The PDK used here is IHP SG13G2 with a modified .lib file: the timing, capacitance and power values were changed, while the .lef, .gds and wire RC files are unchanged. All results below are for the modified .lib, and differ from what the original PDK gives.

===== src/rtl/mem_responder.sv =====
// Memory-bus target: turns cpu data reads/writes and 32-bit instruction fetches
// into strobes on a pipelined 16-bit synchronous RAM and returns handshake plus data.
module mem_responder #(
  parameter int LATENCY = 2,
  parameter int MEM_AW  = 18
) (
  input  logic              clk,
  input  logic              rst,
  input  logic [15:0]       addr,
  input  logic [15:0]       wdata,
  input  logic              read,
  input  logic              write,
  input  logic              instr_access,
  input  logic              read_done,
  output logic [15:0]       mem_bus,
  output logic [31:0]       instr,
  output logic              busy,
  output logic              cack,
  output logic              ready,
  output logic              err,
  output logic [MEM_AW-1:0] mem_addr,
  output logic [15:0]       mem_wdata,
  output logic              mem_we,
  output logic              mem_re,
  input  logic [15:0]       mem_rdata
);

  typedef enum logic [2:0] {
    ST_IDLE, ST_ACK, ST_ISSUE_HI, ST_WAIT, ST_RD_DONE, ST_WR_DONE
  } state_t;

  state_t              r_state;
  logic [15:0]         r_addr;
  logic                r_is_wr;
  logic                r_is_instr;
  logic                r_cap_cnt;
  logic [LATENCY-1:0]  r_re_pipe;
  logic [15:0]         r_mem_bus;
  logic [31:0]         r_instr;
  logic                r_busy;
  logic                r_cack;
  logic                r_ready;
  logic                r_err;
  logic [MEM_AW-1:0]   r_mem_addr;
  logic [15:0]         r_mem_wdata;
  logic                r_mem_we;
  logic                r_mem_re;

  logic                w_cap;
  logic                w_last;

  // r_re_pipe[k] holds mem_re from k+1 cycles ago, so the top bit marks valid rdata
  assign w_cap  = r_re_pipe[LATENCY-1];
  assign w_last = !r_is_instr || r_cap_cnt;

  always_ff @(posedge clk or posedge rst) begin
    if (rst) begin
      r_state     <= ST_IDLE;
      r_addr      <= '0;
      r_is_wr     <= 1'b0;
      r_is_instr  <= 1'b0;
      r_cap_cnt   <= 1'b0;
      r_re_pipe   <= '0;
      r_mem_bus   <= '0;
      r_instr     <= '0;
      r_busy      <= 1'b0;
      r_cack      <= 1'b0;
      r_ready     <= 1'b0;
      r_err       <= 1'b0;
      r_mem_addr  <= '0;
      r_mem_wdata <= '0;
      r_mem_we    <= 1'b0;
      r_mem_re    <= 1'b0;
    end else begin
      r_re_pipe[0] <= r_mem_re;
      for (int i = 1; i < LATENCY; i++) r_re_pipe[i] <= r_re_pipe[i-1];

      if (w_cap) begin
        if (!r_is_instr)     r_mem_bus      <= mem_rdata;
        else if (!r_cap_cnt) r_instr[15:0]  <= mem_rdata;
        else                 r_instr[31:16] <= mem_rdata;
        r_cap_cnt <= 1'b1;
      end

      case (r_state)
        ST_IDLE: begin
          if (read || write) begin
            r_state    <= ST_ACK;
            r_addr     <= addr;
            r_is_wr    <= write;
            r_is_instr <= instr_access;
            r_cap_cnt  <= 1'b0;
            r_cack     <= 1'b1;
            r_busy     <= 1'b1;
            r_mem_we   <= write && !instr_access;
            r_mem_re   <= !write;
            r_mem_addr <= instr_access ? {1'b1, addr, 1'b0} : {2'b00, addr};
            if (write && !instr_access) r_mem_wdata <= wdata;
          end
        end
        ST_ACK: begin
          r_cack   <= 1'b0;
          r_mem_we <= 1'b0;
          if (r_is_wr) begin
            r_state  <= ST_WR_DONE;
            r_busy   <= 1'b0;
            r_ready  <= 1'b1;
            r_mem_re <= 1'b0;
            if (r_is_instr) r_err <= 1'b1;
          end else if (r_is_instr) begin
            r_state    <= ST_ISSUE_HI;
            r_mem_re   <= 1'b1;
            r_mem_addr <= {1'b1, r_addr, 1'b1};
          end else begin
            r_state  <= ST_WAIT;
            r_mem_re <= 1'b0;
          end
        end
        ST_ISSUE_HI: begin
          r_mem_re <= 1'b0;
          r_state  <= ST_WAIT;
        end
        ST_WAIT: begin
          if (w_cap && w_last) begin
            r_state <= ST_RD_DONE;
            r_busy  <= 1'b0;
            r_ready <= 1'b1;
          end
        end
        ST_RD_DONE: begin
          if (read_done) begin
            r_state <= ST_IDLE;
            r_ready <= 1'b0;
          end
        end
        ST_WR_DONE: begin
          r_state <= ST_IDLE;
          r_ready <= 1'b0;
        end
        default: r_state <= ST_IDLE;
      endcase
    end
  end

  assign mem_bus   = r_mem_bus;
  assign instr     = r_instr;
  assign busy      = r_busy;
  assign cack      = r_cack;
  assign ready     = r_ready;
  assign err       = r_err;
  assign mem_addr  = r_mem_addr;
  assign mem_wdata = r_mem_wdata;
  assign mem_we    = r_mem_we;
  assign mem_re    = r_mem_re;

endmodule


===== config.mk =====
export PLATFORM = ihp-sg13g2
export DESIGN_NAME = mem_responder
export DESIGN_NICKNAME = d
export VERILOG_FILES = /design/src/rtl/mem_responder.sv
export SDC_FILE = /design/constraint.sdc
export NUM_CORES = 1
export LEC_CHECK = 0
export BUFFER_PORTS_ARGS = -buffer_cell sg13g2_buf_4
export CAP_MARGIN = 40
export CORE_UTILIZATION = 35
export CTS_BUF_LIST = sg13g2_buf_16
export DETAILED_ROUTE_END_ITERATION = 10
export GPL_TIMING_DRIVEN = 0
export LIB_FILES = /design/modified/sg13g2_stdcell_typ_1p20V_25C.lib
export SYNTH_ARGS = -nofsm -noshare
export SYNTH_HDL_FRONTEND = slang
export SYNTH_SLANG_ARGS = --single-unit

===== constraint.sdc =====
create_clock -name clk -period 5.3 [get_ports clk]
set_clock_uncertainty 0.05 [all_clocks]
set_input_delay 0.53 -clock clk [delete_from_list [all_inputs] [get_ports clk]]
set_output_delay 0.53 -clock clk [all_outputs]
set_load 0.01 [all_outputs]

===== ihp-sg13g2_excerpts/config.mk =====
# From ihp-sg13g2/config.mk (excerpt)
# The design's config.mk overrides what is set with ?=.
export DONT_USE_CELLS += \
sg13g2_lgcp_1 \
sg13g2_sighold \
sg13g2_slgcp_1 \
sg13g2_dfrbp_2
export IO_PLACER_V ?= Metal2
export IO_PLACER_H ?= Metal3
export CORE_MARGIN ?= 17.5
export PLACE_DENSITY ?= 0.65
export MIN_ROUTING_LAYER    ?= Metal2
export MAX_ROUTING_LAYER    ?= Metal5

===== ihp-sg13g2_excerpts/tech.lef =====
# From ihp-sg13g2/lef/sg13g2_tech.lef (excerpt)
LAYER Metal2
  TYPE ROUTING ;
  DIRECTION VERTICAL ;
  PITCH 0.48 ;
  WIDTH 0.20 ;
END Metal2
LAYER Metal3
  TYPE ROUTING ;
  DIRECTION HORIZONTAL ;
  PITCH 0.42 ;
  WIDTH 0.20 ;
END Metal3
LAYER Metal4
  TYPE ROUTING ;
  DIRECTION VERTICAL ;
  PITCH 0.48 ;
  WIDTH 0.20 ;
END Metal4
LAYER Metal5
  TYPE ROUTING ;
  DIRECTION HORIZONTAL ;
  PITCH 0.42 ;
  WIDTH 0.20 ;
END Metal5
# From ihp-sg13g2/lef/sg13g2_stdcell.lef (excerpt)
SITE CoreSite
  CLASS CORE ;
  SIZE 0.48 BY 3.78 ;
END CoreSite

===== ihp-sg13g2_excerpts/setRC.tcl =====
# From ihp-sg13g2/setRC.tcl (excerpt)
# kohm/um and pF/um, for estimates until the routed wires are extracted.
set_layer_rc -layer Metal2 -resistance 2.53519E-03 -capacitance 1.69121E-04
set_layer_rc -layer Metal3 -resistance 1.54329E-03 -capacitance 1.82832E-04
set_layer_rc -layer Metal4 -resistance 6.31424E-04 -capacitance 1.66454E-04
set_layer_rc -layer Metal5 -resistance 6.84051E-04 -capacitance 8.57431E-05
set_wire_rc -signal -resistance 2.07259E-03 -capacitance 1.73072E-04
set_wire_rc -clock -resistance 2.48603E-03 -capacitance 1.44812E-04

===== ihp-sg13g2_excerpts/modified/cells.lib =====
/* modified .lib: these are not the original PDK's values */
/* An excerpt, not the whole library; the values are the modified ones that the flow read. It holds,
   for a selection of cell families, the type with the most instances after synthesis (run 1). Some
   cells of the worst setup path after layout (run 1) are included. Delay tables are given for some
   arcs of that path, cut to the rows and columns near its slews and loads. Where several tables fit
   an arc's edges, the slowest sets its delay; tables that set no delay on this path are left out.
   The other tables are samples, cut to their first index points. Other cells, attributes and tables
   are omitted. */
/* /design/modified/sg13g2_stdcell_typ_1p20V_25C.lib (modified) */
library (sg13g2_stdcell_typ_1p20V_25C) {
  delay_model : table_lookup;
  capacitive_load_unit (1,pf);
  leakage_power_unit : "1pW";
  time_unit : "1ns";
  voltage_unit : "1V";
  nom_voltage : 1.2;
  power_lut_template (POWER_7x7ds1) {
    variable_1 : input_transition_time;
    variable_2 : total_output_net_capacitance;
  }
  lu_table_template (TIMING_DELAY_7x7ds1) {
    variable_1 : input_net_transition;
    variable_2 : total_output_net_capacitance;
  }
  power_lut_template (passive_POWER_7x1ds1) {
    variable_1 : input_transition_time;
  }
  cell (sg13g2_a221oi_1) {
    area : 14.5152;
    cell_leakage_power : 86.8208;
    pin (Y) {
      direction : "output";
      function : "!((A1*A2)+(B1*B2)+C1)";
      timing () {
        related_pin : "A2";
        timing_sense : negative_unate;
        timing_type : combinational;
        when : "(A1 * !B1 * !B2 * !C1)";
        cell_fall (TIMING_DELAY_7x7ds1) {
          index_1 ("0.174, 0.3294");
          index_2 ("0.001, 0.0234");
          values ( \
            "0.160266, 0.323287", \
            "0.211291, 0.403609" \
          );
        }
      }
      internal_power () {
        related_pin : "C1";
        rise_power (POWER_7x7ds1) {
          index_1 ("0.0186, 0.0966");
          index_2 ("0.001, 0.0234, 0.039");
          values ( \
            "0.0034526, 0.00374208, 0.00374305", \
            "0.00331986, 0.00352068, 0.00355272" \
          );
        }
      }
    }
    pin (A1) {
      direction : "input";
      capacitance : 0.00281822;
    }
    pin (A2) {
      direction : "input";
      capacitance : 0.00285235;
    }
    pin (B1) {
      direction : "input";
      capacitance : 0.0027783;
    }
    pin (B2) {
      direction : "input";
      capacitance : 0.00286956;
    }
    pin (C1) {
      direction : "input";
      capacitance : 0.0027131;
    }
  }
  cell (sg13g2_and2_1) {
    area : 9.072;
    cell_leakage_power : 90.8226;
    pin (X) {
      direction : "output";
      function : "(A*B)";
      timing () {
        related_pin : "A";
        timing_sense : positive_unate;
        timing_type : combinational;
        cell_rise (TIMING_DELAY_7x7ds1) {
          index_1 ("0.0186, 0.0966");
          index_2 ("0.001, 0.0234, 0.039");
          values ( \
            "0.112706, 0.229639, 0.303934", \
            "0.167428, 0.286017, 0.360182" \
          );
        }
      }
    }
    pin (A) {
      direction : "input";
      capacitance : 0.00272054;
    }
    pin (B) {
      direction : "input";
      capacitance : 0.00271365;
    }
  }
  cell (sg13g2_buf_1) {
    area : 7.2576;
    cell_leakage_power : 56.2617;
    pin (X) {
      direction : "output";
      function : "A";
      timing () {
        related_pin : "A";
        timing_sense : positive_unate;
        timing_type : combinational;
        cell_rise (TIMING_DELAY_7x7ds1) {
          index_1 ("0.0186, 0.0966");
          index_2 ("0.039, 0.0648");
          values ( \
            "0.162069, 0.235435", \
            "0.196733, 0.269984" \
          );
        }
      }
    }
    pin (A) {
      direction : "input";
      capacitance : 0.00176544;
    }
  }
  cell (sg13g2_buf_16) {
    area : 45.36;
    pin (X) {
      direction : "output";
      function : "A";
      timing () {
        related_pin : "A";
        timing_sense : positive_unate;
        timing_type : combinational;
        cell_fall (TIMING_DELAY_7x7ds1) {
          index_1 ("0.0186, 0.0966");
          index_2 ("0.001, 0.3744, 0.624");
          values ( \
            "0.0643854, 0.132151, 0.168618", \
            "0.10216, 0.171246, 0.207623" \
          );
        }
      }
    }
    pin (A) {
      direction : "input";
      capacitance : 0.0132989;
    }
  }
  cell (sg13g2_dfrbpq_1) {
    area : 48.9888;
    cell_leakage_power : 183.786;
    pin (Q) {
      direction : "output";
      function : "IQ";
      timing () {
        related_pin : "CLK";
        timing_sense : non_unate;
        timing_type : rising_edge;
        cell_fall (TIMING_DELAY_7x7ds1) {
          index_1 ("0.0186, 0.0966");
          index_2 ("0.001, 0.0234");
          values ( \
            "0.266913, 0.361774", \
            "0.331977, 0.427056" \
          );
        }
      }
    }
    pin (CLK) {
      direction : "input";
      capacitance : 0.00207726;
      internal_power () {
        rise_power (passive_POWER_7x1ds1) {
          index_1 ("0.0186, 0.0966, 0.174");
          values ( \
            "0.0130352, 0.0125794, 0.0126105" \
          );
        }
      }
    }
    pin (D) {
      direction : "input";
      capacitance : 0.00106471;
    }
    pin (RESET_B) {
      direction : "input";
      capacitance : 0.00381499;
    }
    ff (IQ,IQN) {
      clear : "RESET_B'";
      clocked_on : "CLK";
      next_state : "D";
    }
  }
  cell (sg13g2_inv_1) {
    area : 5.4432;
    cell_leakage_power : 35.9118;
    pin (Y) {
      direction : "output";
      function : "!(A)";
      timing () {
        related_pin : "A";
        timing_sense : negative_unate;
        timing_type : combinational;
        cell_rise (TIMING_DELAY_7x7ds1) {
          index_1 ("0.0186, 0.0966, 0.174");
          index_2 ("0.001, 0.0234");
          values ( \
            "0.0283793, 0.117158", \
            "0.0549701, 0.175783", \
            "0.0682538, 0.222221" \
          );
        }
      }
    }
    pin (A) {
      direction : "input";
      capacitance : 0.00235131;
    }
  }
  cell (sg13g2_mux2_1) {
    area : 18.144;
    cell_leakage_power : 105.926;
    pin (X) {
      direction : "output";
      function : "(!S*A0)+(S*A1)";
      timing () {
        related_pin : "A0";
        timing_sense : positive_unate;
        timing_type : combinational;
        cell_rise (TIMING_DELAY_7x7ds1) {
          index_1 ("0.0186, 0.0966");
          index_2 ("0.001, 0.0234, 0.039");
          values ( \
            "0.0878716, 0.166418, 0.21579", \
            "0.127371, 0.206288, 0.255768" \
          );
        }
      }
      internal_power () {
        related_pin : "S";
        rise_power (POWER_7x7ds1) {
          index_1 ("0.0186, 0.0966");
          index_2 ("0.001, 0.0234, 0.039");
          values ( \
            "0.00916754, 0.00955194, 0.00957972", \
            "0.00907528, 0.0094402, 0.00949918" \
          );
        }
      }
    }
    pin (A0) {
      direction : "input";
      capacitance : 0.00291958;
    }
    pin (A1) {
      direction : "input";
      capacitance : 0.00302884;
    }
    pin (S) {
      direction : "input";
      capacitance : 0.00530283;
    }
  }
  cell (sg13g2_nand2b_1) {
    area : 9.072;
    cell_leakage_power : 70.7399;
    pin (Y) {
      direction : "output";
      function : "!(!A_N*B)";
    }
    pin (A_N) {
      direction : "input";
      capacitance : 0.00239913;
    }
    pin (B) {
      direction : "input";
      capacitance : 0.00323715;
    }
  }
  cell (sg13g2_nand2b_2) {
    area : 14.5152;
    pin (Y) {
      direction : "output";
      function : "!(!A_N*B)";
      timing () {
        related_pin : "A_N";
        timing_sense : positive_unate;
        timing_type : combinational;
        cell_rise (TIMING_DELAY_7x7ds1) {
          index_1 ("0.0186, 0.0966, 0.174, 0.3294");
          index_2 ("0.001, 0.0468");
          values ( \
            "0.0977766, 0.196171", \
            "0.154532, 0.253832", \
            "0.192876, 0.293806", \
            "0.248528, 0.353362" \
          );
        }
        cell_fall (TIMING_DELAY_7x7ds1) {
          index_1 ("0.0966, 0.174");
          index_2 ("0.001, 0.0468");
          values ( \
            "0.176237, 0.326349", \
            "0.213896, 0.365855" \
          );
        }
      }
    }
    pin (A_N) {
      direction : "input";
      capacitance : 0.00235366;
    }
    pin (B) {
      direction : "input";
      capacitance : 0.00600876;
    }
  }
  cell (sg13g2_nor2_1) {
    area : 7.2576;
    cell_leakage_power : 57.2172;
    pin (Y) {
      direction : "output";
      function : "!(A+B)";
    }
    pin (A) {
      direction : "input";
      capacitance : 0.00249336;
    }
    pin (B) {
      direction : "input";
      capacitance : 0.00239363;
    }
  }
  cell (sg13g2_nor3_2) {
    area : 16.3296;
    pin (Y) {
      direction : "output";
      function : "!(A+B+C)";
      timing () {
        related_pin : "B";
        timing_sense : negative_unate;
        timing_type : combinational;
        cell_rise (TIMING_DELAY_7x7ds1) {
          index_1 ("0.0186, 0.0966, 0.174");
          index_2 ("0.001, 0.0468, 0.078");
          values ( \
            "0.0892826, 0.371765, 0.56117", \
            "0.123156, 0.411913, 0.602066", \
            "0.143251, 0.448051, 0.638567" \
          );
        }
      }
    }
    pin (A) {
      direction : "input";
      capacitance : 0.00472295;
    }
    pin (B) {
      direction : "input";
      capacitance : 0.00471648;
    }
    pin (C) {
      direction : "input";
      capacitance : 0.00456892;
    }
  }
  cell (sg13g2_o21ai_1) {
    area : 9.072;
    cell_leakage_power : 45.5904;
    pin (Y) {
      direction : "output";
      function : "!((A1+A2)*B1)";
      timing () {
        related_pin : "A1";
        timing_sense : negative_unate;
        timing_type : combinational;
        cell_rise (TIMING_DELAY_7x7ds1) {
          index_1 ("0.0186, 0.0966, 0.174");
          index_2 ("0.001, 0.0234, 0.039");
          values ( \
            "0.0995938, 0.333204, 0.493166", \
            "0.142069, 0.381488, 0.541871", \
            "0.169687, 0.42281, 0.583781" \
          );
        }
      }
    }
    pin (A1) {
      direction : "input";
      capacitance : 0.00370871;
    }
    pin (A2) {
      direction : "input";
      capacitance : 0.00367466;
    }
    pin (B1) {
      direction : "input";
      capacitance : 0.00353059;
    }
  }
  cell (sg13g2_or2_1) {
    area : 9.072;
    cell_leakage_power : 40.2132;
    pin (X) {
      direction : "output";
      function : "(A+B)";
      timing () {
        related_pin : "A";
        timing_sense : positive_unate;
        timing_type : combinational;
        cell_rise (TIMING_DELAY_7x7ds1) {
          index_1 ("0.0186, 0.0966");
          index_2 ("0.001, 0.0234");
          values ( \
            "0.0901867, 0.195746", \
            "0.149649, 0.256045" \
          );
        }
      }
    }
    pin (A) {
      direction : "input";
      capacitance : 0.00281437;
    }
    pin (B) {
      direction : "input";
      capacitance : 0.00261872;
    }
  }
}

# results with the modified .lib
# --- Word level (Yosys, flattened, before mapping) ---
# Index checks and enable logic that the tools add are counted.
totals:
  ff_bits: 112
  elab_cells: 83
  out_inout_bits: 88
classes:
  eq_ne: 11
  n_bitwise: 2
  n_reduce_logical: 24
  muxes: 29
op_table:
  columns: ["operator", "n"]
  rows:
  - ["18-bit 2-to-1 mux", 4]
  - ["18-bit one-hot mux with 2 select lines", 1]
  - ["3-bit one-hot mux with 5 select lines", 1]
  - ["3-bit AND reduction", 5]
  - ["1-bit 2-to-1 mux", 14]
  - ["3-bit 2-to-1 mux", 4]
  - ["2-bit != test, second input constant", 6]
  - ["4-bit AND reduction", 3]
  - ["2-bit AND reduction", 4]
  - ["3-bit by 2-bit equality test with 1-bit output, second input constant", 2]
  - ["3-bit equality test, second input constant", 2]
  - ["1-bit one-hot mux with 3 select lines", 2]
  - ["3-bit nonzero test", 2]
  - ["1-bit one-hot mux with 2 select lines", 2]
  - ["1-bit one-hot mux with 4 select lines", 1]
  - ["4-bit nonzero test", 1]
  - ["3-bit by 1-bit equality test with 1-bit output, second input constant", 1]
  - ["1-bit zero test", 3]
  - ["3-bit zero test", 1]
  - ["1-bit logical AND", 2]
  - ["1-bit logical OR", 2]
  - ["1-bit inverter", 2]
  - ["2-bit nonzero test", 1]

# --- Depth between registers and ports, before layout ---
# Gate-level depths: netlist (run 1).
logic_depth:
  depth_word: 5
  ltp_mapped: 6

# --- Least setup slack after synthesis (run 1) ---
# Ideal clock, no wire load.
synth_path:
  path_kind: "input-to-reg"
  start: "input read"
  end: "register r_mem_addr[5] (netlist: mem_addr[5])"
  t_required_ps: 4992
  setup_ps: 258
  arrival_ps: 1236
  setup_slack_ps: 3756
  stages: 5
  path_cell_list: "nor3_1 -> nor3_2 -> nand2b_2 -> buf_8 -> a221oi_1"
synth_between:
  elab_chain_cells: 3
synth_lines:
  columns: ["element", "line_no", "text"]
  rows:
  - ["start, declared", "11", "input logic read,"]
  - ["1-bit logical OR", "87", "if (read || write) begin"]
  - ["2-bit != test (no line)", null, null]
  - ["4-bit AND reduction (no line)", null, null]
  - ["end signal, assigned", "97", "r_mem_addr <= instr_access ? {1'b1, addr, 1'b0} : {2'b00, addr};"]
  - ["end signal, assigned", "113", "r_mem_addr <= {1'b1, r_addr, 1'b1};"]
  - ["end, declared", "44", "logic [MEM_AW-1:0] r_mem_addr;"]
# Every way passes these cells.
# A chain may end at the register's enable or synchronous reset.

# --- Worst setup path after layout (run 1) ---
layout_path:
  start: "register r_state[2]"
  end: "register r_mem_addr[5] (netlist: mem_addr[5])"
layout_between:
  elab_chain_cells: 3
layout_lines:
  columns: ["element", "line_no", "text"]
  rows:
  - ["start, declared", "32", "state_t r_state;"]
  - ["start signal, assigned", "58", "r_state <= ST_IDLE;"]
  - ["start signal, assigned", "88", "r_state <= ST_ACK;"]
  - ["start signal, assigned", "105", "r_state <= ST_WR_DONE;"]
  - ["3-bit by 1-bit equality test with 1-bit output or 3-bit zero test (tied branches)", "85", "case (r_state)"]
  - ["2-bit != test (no line) or 2-bit nonzero test (tied branches)", null, null]
  - ["4-bit AND reduction (no line)", null, null]
# Parallel ways exist; a longest one is shown, timed or not.

# --- Use of the excerpt's cells after synthesis (run 1) ---
synth_cell_usage:
  columns: ["cell", "n", "total_area_um2"]
  rows:
  - ["dfrbpq_1", 112, 5486.7]
  - ["mux2_1", 81, 1469.7]
  - ["inv_1", 26, 141.5]
  - ["nor2_1", 21, 152.4]
  - ["nand2b_1", 20, 181.4]
  - ["o21ai_1", 20, 181.4]
  - ["a221oi_1", 16, 232.2]
  - ["buf_1", 9, 65.3]
  - ["buf_16", 3, 136.1]
  - ["nor3_2", 3, 49.0]
  - ["nand2b_2", 2, 29.0]
  - ["or2_1", 2, 18.1]
  - ["and2_1", 1, 9.1]
  - ["types not in the excerpt (15)", 40, 466.2]
  - ["total", 356, 8618.3]

# --- Cell delays on the worst setup path of the routed design (run 1) ---
# Extracted parasitics: loads include the wires, and delays are computed at the effective capacitance, not at the whole load.
layout_launch:
  path_kind: "reg-to-reg"
  launch_clk_at_ns: 0.1986
layout_arcs:
  columns: ["cell", "arc", "edges", "input_wire_delay_ns", "in_slew_ns", "fanout", "load_cap_pF", "arc_delay_ns"]
  rows:
  - ["dfrbpq_1", "CLK->Q", "rise->fall", 0.0000, 0.0242, 1, 0.0134, 0.3241]
  - ["buf_16", "A->X", "fall->fall", 0.0001, 0.0852, 2, 0.0077, 0.0979]
  - ["buf_1", "A->X", "fall->fall", 0.0000, 0.0202, 8, 0.0367, 0.1409]
  - ["nand2b_2", "A_N->Y", "fall->fall", 0.0002, 0.1210, 3, 0.0144, 0.2323]
  - ["nor3_2", "B->Y", "fall->rise", 0.0000, 0.1108, 3, 0.0133, 0.2054]
  - ["nand2b_2", "A_N->Y", "rise->rise", 0.0001, 0.1676, 2, 0.0093, 0.2080]
  - ["buf_1", "A->X", "rise->rise", 0.0001, 0.0603, 8, 0.0478, 0.2052]
  - ["buf_8", "A->X", "rise->rise", 0.0004, 0.2031, 3, 0.0139, 0.1329]
  - ["buf_1", "A->X", "rise->rise", 0.0001, 0.0301, 8, 0.0416, 0.1741]
  - ["a221oi_1", "A2->Y", "rise->fall", 0.0005, 0.1779, 1, 0.0038, 0.1818]
layout_path_end:
  arrival_ns: 2.1026
  t_required_ns: 5.1879
  setup_slack_ns: 3.0852

# results with the modified .lib
==> results of run 1 <==
## cells by family after synthesis
| group | synth area share |
|---|---|
| DFF | 0.6366 |
| muxes | 0.1705 |
| and+or+nand+nor | 0.07221 |
| buffers and inverters | 0.05958 |
| AOI/OAI and AO/OA | 0.06104 |
## sequential cells by signal (all words and copies together) (netlist names)
name / flops
instr: 32
r_is_wr: 1
busy: 1
mem_bus: 16
mem_we: 1
mem_addr: 18
r_state: 3
r_re_pipe: 2
r_cap_cnt: 1
err: 1
r_is_instr: 1
mem_wdata: 16
cack: 1
ready: 1
r_addr: 16
mem_re: 1
## metrics by stage
stage	cell area (sq um)	setup slack, ns	std cells	util
2_1_floorplan	8618	2.117	356	-
3_3_place_gp	10650	0.9909	496	0.4392
3_5_place_dp	10900	3.094	530	0.4493
4_1_cts	11670	3.084	547	0.4811
5_1_grt	11670	2.959	547	0.4811
6_report	11670	3.085	547	0.4811
## placed cells by master, fill, tap and decap left out, types with 5 or more instances in the layout
cell | netlist | routed
sg13g2_o21ai_1 | 20 | 20
sg13g2_buf_4 | 4 | 144
sg13g2_dfrbpq_1 | 112 | 112
sg13g2_nand2_1 | 5 | 5
sg13g2_mux2_1 | 81 | 81
sg13g2_buf_1 | 9 | 43
sg13g2_a21oi_1 | 6 | 6
sg13g2_inv_1 | 26 | 26
sg13g2_nand2b_1 | 20 | 20
sg13g2_nor2_1 | 21 | 21
sg13g2_buf_16 | 3 | 20
sg13g2_a221oi_1 | 16 | 16
## worst reg2reg max path: cells and delay by family (launching register included)
| kind | cells | stage delay, ns |
|---|---|---|
| buffers and inverters | 5 | 0.75 |
| AO/OA/AOI/OAI | 1 | 0.18 |
| flip-flops | 1 | 0.32 |
| AND/OR/NAND/NOR | 3 | 0.65 |
## how the worst max path moves through the flow
| stage | start | end | slack [ns] | depth (start not counted) |
|---|---|---|---|---|
| detailed placement | r_state[2]$_DFFE_PP0P_ | mem_addr[4]$_DFFE_PP0P_ | 3.09 | 9 |
| finish | r_state[2]$_DFFE_PP0P_ | mem_addr[5]$_DFFE_PP0P_ | 3.09 | 9 |
| floorplan | rst | busy$_DFFE_PP0P_ | 2.12 | 1 |
| global route | r_state[2]$_DFFE_PP0P_ | mem_addr[6]$_DFFE_PP0P_ | 2.96 | 9 |
| CTS | r_state[2]$_DFFE_PP0P_ | mem_addr[5]$_DFFE_PP0P_ | 3.08 | 9 |
| global placement | rst | mem_addr[4]$_DFFE_PP0P_ | 0.99 | 2 |
## metal layers
layer	GRT usage	vias up	share of wire
Metal1	-	1715	-
Metal2	0.1503	1492	0.51
Metal3	0.1134	8	0.48
Metal4	0	0	0.0054
Metal5	0	-	0
## power by group
part           switching [W]  internal, W
clock network       0.000192     0.000657
logic               0.000396     0.000851
registers           0.000141      0.00201
## final cells by class
class | count | area, sq um | area share
inverters | 26 | 141.5 | 0.01213
repair buffers | 174 | 2279 | 0.1953
multi-input cells | 196 | 2618 | 0.2244
clock buffers | 17 | 771.1 | 0.06609
plain buffers | 22 | 372.0 | 0.03188
flip-flops and latches | 112 | 5487 | 0.4702
==> PnR_summary.wiki, run 1 <==
{| class="wikitable"
! Metric !! Value
|-
| CP Cell Sequence || buf_16 -> buf_1 -> nand2b_2 -> nor3_2 -> nand2b_2 -> buf_1 -> buf_8 -> buf_1 -> a221oi_1
|-
| Sequential fraction of the synthesis area || 0.6366
|-
| CTS tree || done
|-
| Vias || 3215
|-
| Data required, critical path || 5.19 ns
|-
| Reg-to-reg setup timing slack || 3.09 ns
|-
| Number of nets in the layout || 603
|-
| CP arrival || approximately 2.1 ns
|-
| WL Metal2 || 9059 um
|-
| Std-Cell Rows || 41
|-
| Clock Sinks || between 100 and 150
|-
| Total of hold buffers inserted after clock tree synthesis || 0
|-
| Post-synth cell types || 28
|-
| Via count of the first global-routing pass || 3614
|-
| Core region area || 24250 sq um
|-
| Synth area leaders || sg13g2_dfrbpq_1 (64%), sg13g2_mux2_1 (17%), sg13g2_a221oi_1 (2.7%)
|-
| Slew Limit Fails || 0
|-
| Relative slew slack || 0.8246
|-
| # Max-Cap Violations || 0
|-
| Hold Path Stages || 0
|-
| Category of the critical setup timing path || register to register
|-
| Failing checks || fanout limit
|-
| FF+latch count, synth || about 110
|-
| Max Clock Freq || 451.5 MHz
|-
| Initial core utilization || 0.3554
|-
| Mean cell area of the mapped netlist || 24.21 sq um
|-
| Num ports || 142
|-
| Routed wire length on Metal4 || 95 um
|-
| Result of the run || complete, but fails checks
|-
| Number of antenna cells inserted || 0
|-
| Kind of end point of the critical path || register
|-
| Slowest library cell on the worst path || sg13g2_dfrbpq_1
|-
| Count of antenna-violating nets left after detailed routing || 0
|-
| CTS H-Tree Depth || 4
|-
| Largest stage delay on the critical path || 0.32 ns
|-
| Share of Yosys cell area claimed by the top area cell type || 0.6366
|-
| Start point of the worst hold path || r_re_pipe[0]$_DFF_PP0_
|-
| Family with the most delay on the worst path || buffers and inverters
|-
| Total power density per cell area || 364.1 nW/um^2
|-
| Gp weighted congestion || ~0.51
|-
| Worst Tran Pin Value || 0.4398 ns
|-
| Post-route worst hold slack || 0.2842 ns
|-
| R2r worst-path depth || 9
|-
| Setup repair after global routing missed its margin || false
|-
| Summed instance area of the synthesized netlist || 8618 sq um
|-
| Die Span Y || around 190 um
|-
| Commonest cells in the synthesized netlist || sg13g2_dfrbpq_1 (112), sg13g2_mux2_1 (81), sg13g2_inv_1 (26), sg13g2_nor2_1 (21)
|-
| Synthesized instance count || 356
|-
| Num tapcells || 0
|-
| Final period util || 0.4179
|-
| Total die area || 36830 sq um
|-
| Vias per cell || between 5 and 6
|-
| Hold path endpoint || r_re_pipe[1]$_DFF_PP0_
|-
| Post-cts resize count || 0
|-
| Overall routed net length || ~18000 um
|-
| Root buf cell || sg13g2_buf_16
|-
| Number of buffer and inverter instances along the worst setup path || 5
|-
| Max-fanout violation count || 1
|-
| Die width || 191.9 um
|-
| Worst reg2reg endpoint || mem_addr[5]$_DFFE_PP0P_
|-
| Number of buffers inserted during clock tree synthesis || 17
|-
| Clock slew at the register clock pins of the worst setup and hold paths || about 0.020 ns
|-
| Cell accounting for the most synthesized area || sg13g2_dfrbpq_1
|-
| Top flip-flop cell by instance count after synthesis || sg13g2_dfrbpq_1
|-
| Number of buffers inserted to repair setup after CTS || 0
|-
| Overall Global Routing Usage || 0.06511
|-
| Net Count, Synth || slightly above 400
|-
| Total Neg Setup Slack || 0 ns
|-
| Leakage || around 420 nW
|-
| Start of the worst register-to-register path || r_state[2]$_DFFE_PP0P_
|-
| # fillers || between 1000 and 1500
|-
| First-iteration detailed-routing DRC count || about 110
|-
| Most prevalent standard cell on the critical path || sg13g2_buf_1
|-
| Maximum number of pins on one net before global-route repair || 17
|-
| Number of iterations in the first detailed-routing pass || 4
|-
| Number of I/O port buffers || 140
|-
| Leading cell type by number of instances after synthesis || sg13g2_dfrbpq_1
|-
| Post-layout minimum cycle time || 2.215 ns
|-
| Setup-failing EPs final || 0
|-
| Worst voltage drop across the vdd grid || 3.357 mV
|-
| First-pass GRT wire length || 26520 um
|-
| Startpoint kind of the worst setup timing path || register
|-
| Total congestion overflow || 0
|-
| Layout overhead on the synthesized area || 35.39%
|-
| Endpoints failing hold || 0
|-
| Total of warnings raised by yosys || 1
|-
| Post-route DRC || 0
|-
| Class of the tightest hold or removal check || register to register
|-
| Initial antenna violation count || 0
|-
| Placed wire-length estimate || 14020 um
|-
| Routed wire per std cell || 32.33 um
|-
| Clock Latency Late Sink || around 0.20 ns
|-
| Sum of Metal3 wire segment lengths after detailed routing || between 8000 and 9000 um
|-
| Layout cell share with drive strength beyond 1 || 0.3254
|-
| Post-layout total power || 0.004248 W
|-
| Max clock buf depth || 2
|-
| Maximum fanout along the worst path || 8
|}
(Power assumes the default switching activity.)
==> run 2: changes to the inputs <==
clock period = 2.3 ns   (was 5.3 ns; I/O delays follow)
# results with the modified .lib
==> PnR_summary.wiki, run 2 (synthesis gave the netlist of run 1 again) <==
{| class="wikitable"
! Metric !! Value
|-
| Comb pwr share || 0.294 (about the same)
|-
| Category of the critical setup timing path || register to register
|-
| Slew Limit Fails || 0 (unchanged)
|-
| Number of nets in the layout || 604 (+0.17%)
|-
| Root buf cell || sg13g2_buf_16
|-
| Number of iterations in the first detailed-routing pass || 4 (unchanged)
|-
| Die width || 191.9 um (unchanged)
|-
| CTS tree || done
|-
| Post-layout minimum cycle time || 2.092 ns (-0.1224 ns)
|-
| Max-fanout violation count || 1 (unchanged)
|-
| Post-route DRC || 0 (unchanged)
|-
| Class of the tightest hold or removal check || input pin to register
|-
| Layout cell share with drive strength beyond 1 || 0.3303 (+0.004881)
|-
| Reg power frac || 0.506 (about the same)
|-
| Portion of total power attributed to the clock network || 0.200 (about the same)
|-
| Num ports || 142 (unchanged)
|-
| Result of the run || complete, but fails checks
|-
| Most used cells in the layout excluding fill and tap cells || sg13g2_buf_4 (144), sg13g2_dfrbpq_1 (112), sg13g2_mux2_1 (81)
|-
| Hold Path Stages || 2 (+2)
|-
| Count of antenna-violating nets left after detailed routing || 0 (unchanged)
|-
| Maximum number of pins on one net before global-route repair || 17 (unchanged)
|-
| Commonest non-fill, non-tap cell in the layout || sg13g2_buf_4
|-
| Number of I/O port buffers || 140 (unchanged)
|-
| Number of buffers inserted during clock tree synthesis || 17 (unchanged)
|-
| Total die area || 36830 sq um (unchanged)
|-
| Setup-failing EPs final || 0 (unchanged)
|-
| Vias per cell || 5.909 (+0.53%)
|-
| Std-Cell Rows || 41 (unchanged)
|-
| Switching Fraction || 0.1726 (+0.001049)
|-
| Number of cells in the finished layout apart from fillers || 548 (+0.18%)
|-
| CTS H-Tree Depth || 4 (unchanged)
|-
| Worst voltage drop across the vdd grid || 15.21 mV (+350%)
|-
| Initial antenna violation count || 0 (unchanged)
|-
| Startpoint kind of the worst setup timing path || register
|-
| Placed wire-length estimate || 14170 um (+1.1%)
|-
| Kind of end point of the critical path || register
|-
| Core region area || 24250 sq um (unchanged)
|-
| # Max-Cap Violations || 0 (unchanged)
|-
| Setup repair after global routing missed its margin || false
|-
| Clock Latency Late Sink || 0.21 ns (about the same)
|-
| Maximum fanout along the worst path || 8 (unchanged)
|-
| R2r worst-path depth || 9 (unchanged)
|-
| Number of antenna cells inserted || 0 (unchanged)
|-
| Leakage || 416.0 nW (-0.45%)
|-
| First-pass GRT wire length || 26890 um (+1.4%)
|-
| CP arrival || 1.95 ns (-0.15 ns)
|-
| Layout overhead on the synthesized area || 35.54%
|-
| Clock slew at the register clock pins of the worst setup and hold paths || 0.02 ns (about the same)
|-
| Overall Global Routing Usage || 0.06594 (+0.0008275)
|-
| First-iteration detailed-routing DRC count || 124 (+9.7%)
|-
| Relative slew slack || 0.8753 (+0.05066)
|-
| Vias || 3238 (+0.72%)
|-
| Number of instances in the placed design || 530 (unchanged)
|-
| Cell internal power dissipation || 0.008115 W (+130%)
|-
| Total congestion overflow || 0 (unchanged)
|-
| Max Clock Freq || 477.9 MHz (+5.8%)
|-
| Endpoints failing hold || 0 (unchanged)
|-
| Max clock buf depth || 2 (unchanged)
|-
| Total of hold buffers inserted after clock tree synthesis || 0 (unchanged)
|-
| Worst Tran Pin Value || 0.3127 ns (-0.1270 ns)
|-
| Initial core utilization || 0.3554 (unchanged)
|-
| Die Span Y || 191.9 um (unchanged)
|-
| Flip-flop count of the largest register, all copies and words added || 32 (unchanged)
|-
| Final period util || 0.9097 (+0.4918)
|-
| Switching power || 0.001693 W (+130%)
|-
| Overall routed net length || 17860 um (+0.99%)
|-
| Post-layout total power || 0.009809 W (+130%)
|-
| Num tapcells || 0 (unchanged)
|-
| Failing checks || fanout limit
|-
| Gp weighted congestion || 0.5123 (+0.22%)
|-
| Data required, critical path || 2.16 ns (-3.03 ns)
|-
| Clock Sinks || 112 (unchanged)
|-
| Total power density per cell area || 839.7 nW/um^2 (+130%)
|-
| Via count of the first global-routing pass || 3708 (+2.6%)
|-
| Routed wire per std cell || 32.59 um (+0.81%)
|}
==> run 2: cell types whose count changed in the layout (fill, tap and decap cells not counted) <==
cell	previous run	this run
sg13g2_buf_1	43	42
sg13g2_inv_2	0	1
sg13g2_inv_1	26	25
sg13g2_buf_2	2	4
==> run 2: final timing paths <==
| kind | startpoint | to | slack [ns] |
|---|---|---|---|
| worst min register to register | r_re_pipe[0]$_DFF_PP0_ | r_re_pipe[1]$_DFF_PP0_ | 0.28 |
| min in group asynchronous | rst | mem_wdata[0]$_DFFE_PP0P_ | 0.46 |
| worst min-delay path | wdata[2] | mem_wdata[2]$_DFFE_PP0P_ | 0.21 |
| worst max-delay path | r_state[2]$_DFFE_PP0P_ | mem_addr[7]$_DFFE_PP0P_ | 0.21 |
| worst max register to register | r_state[2]$_DFFE_PP0P_ | mem_addr[7]$_DFFE_PP0P_ | 0.21 |
| max in group asynchronous | rst | instr[12]$_DFFE_PP0P_ | 1.05 |
==> run 2: area by class of cell <==
cell class	count	area (sq um)
clock buffers	17	771.1
flip-flops and latches	112	5487
multi-input cells	196	2618
plain buffers	22	372.0
repair buffers	175	2290
fillers	1343	12570
inverters	26	143.3
==> run 2: metrics by stage <==
stage	worst slack [ns]	util	cell area, sq um	setup TNS (ns)	hold slack, ns
3_5_place_dp	0.08701	0.4494	10900	0	0.2727
4_1_cts	0.07989	0.4812	11670	0	0.1911
5_1_grt	0.04114	0.4817	11680	0	0.1496
6_report	0.2076	0.4817	11680	0	0.2096
3_3_place_gp	-0.1134	0.4392	10650	-9.582	0.2786
2_1_floorplan	0.5009	-	8620	0	0.2714
==> run 2: per-layer routing <==
metal   GRT usage  up-vias  wire length, um
Metal5          0        -                0
Metal4  0.0002424        0               70
Metal3     0.1135       13             8659
Metal2     0.1537     1513             9129
Metal1          -     1712                -
==> run 2: power groups by stage <==
stage	Clock (W)	Sequential, W	Combinational, W
2_1_floorplan	0	0.00506	0.00124
5_1_grt	0.00206	0.00505	0.00307
3_3_place_gp	0	0.00499	0.00281
3_5_place_dp	0	0.00500	0.00290
6_report	0.00196	0.00497	0.00288
4_1_cts	0.00199	0.00498	0.00291
==> run 2: what timing repair did <==
action / in CTS / in global routing
endpoints found under the setup margin: 0 / 10
setup buffers: 0 / 1
endpoints found under the hold margin: 0 / 0
gates resized for setup: 0 / 2
==> run 2: worst max-delay path, stage by stage, from the launching register on <==
cell and delay, ns:
sg13g2_dfrbpq_1 0.34, sg13g2_buf_16 0.10, sg13g2_buf_1 0.16, sg13g2_nand2b_2 0.21, sg13g2_nor3_2 0.09, sg13g2_nand2b_2 0.20, sg13g2_buf_2 0.17, sg13g2_buf_8 0.11
sg13g2_buf_2 0.13, sg13g2_a221oi_1 0.23
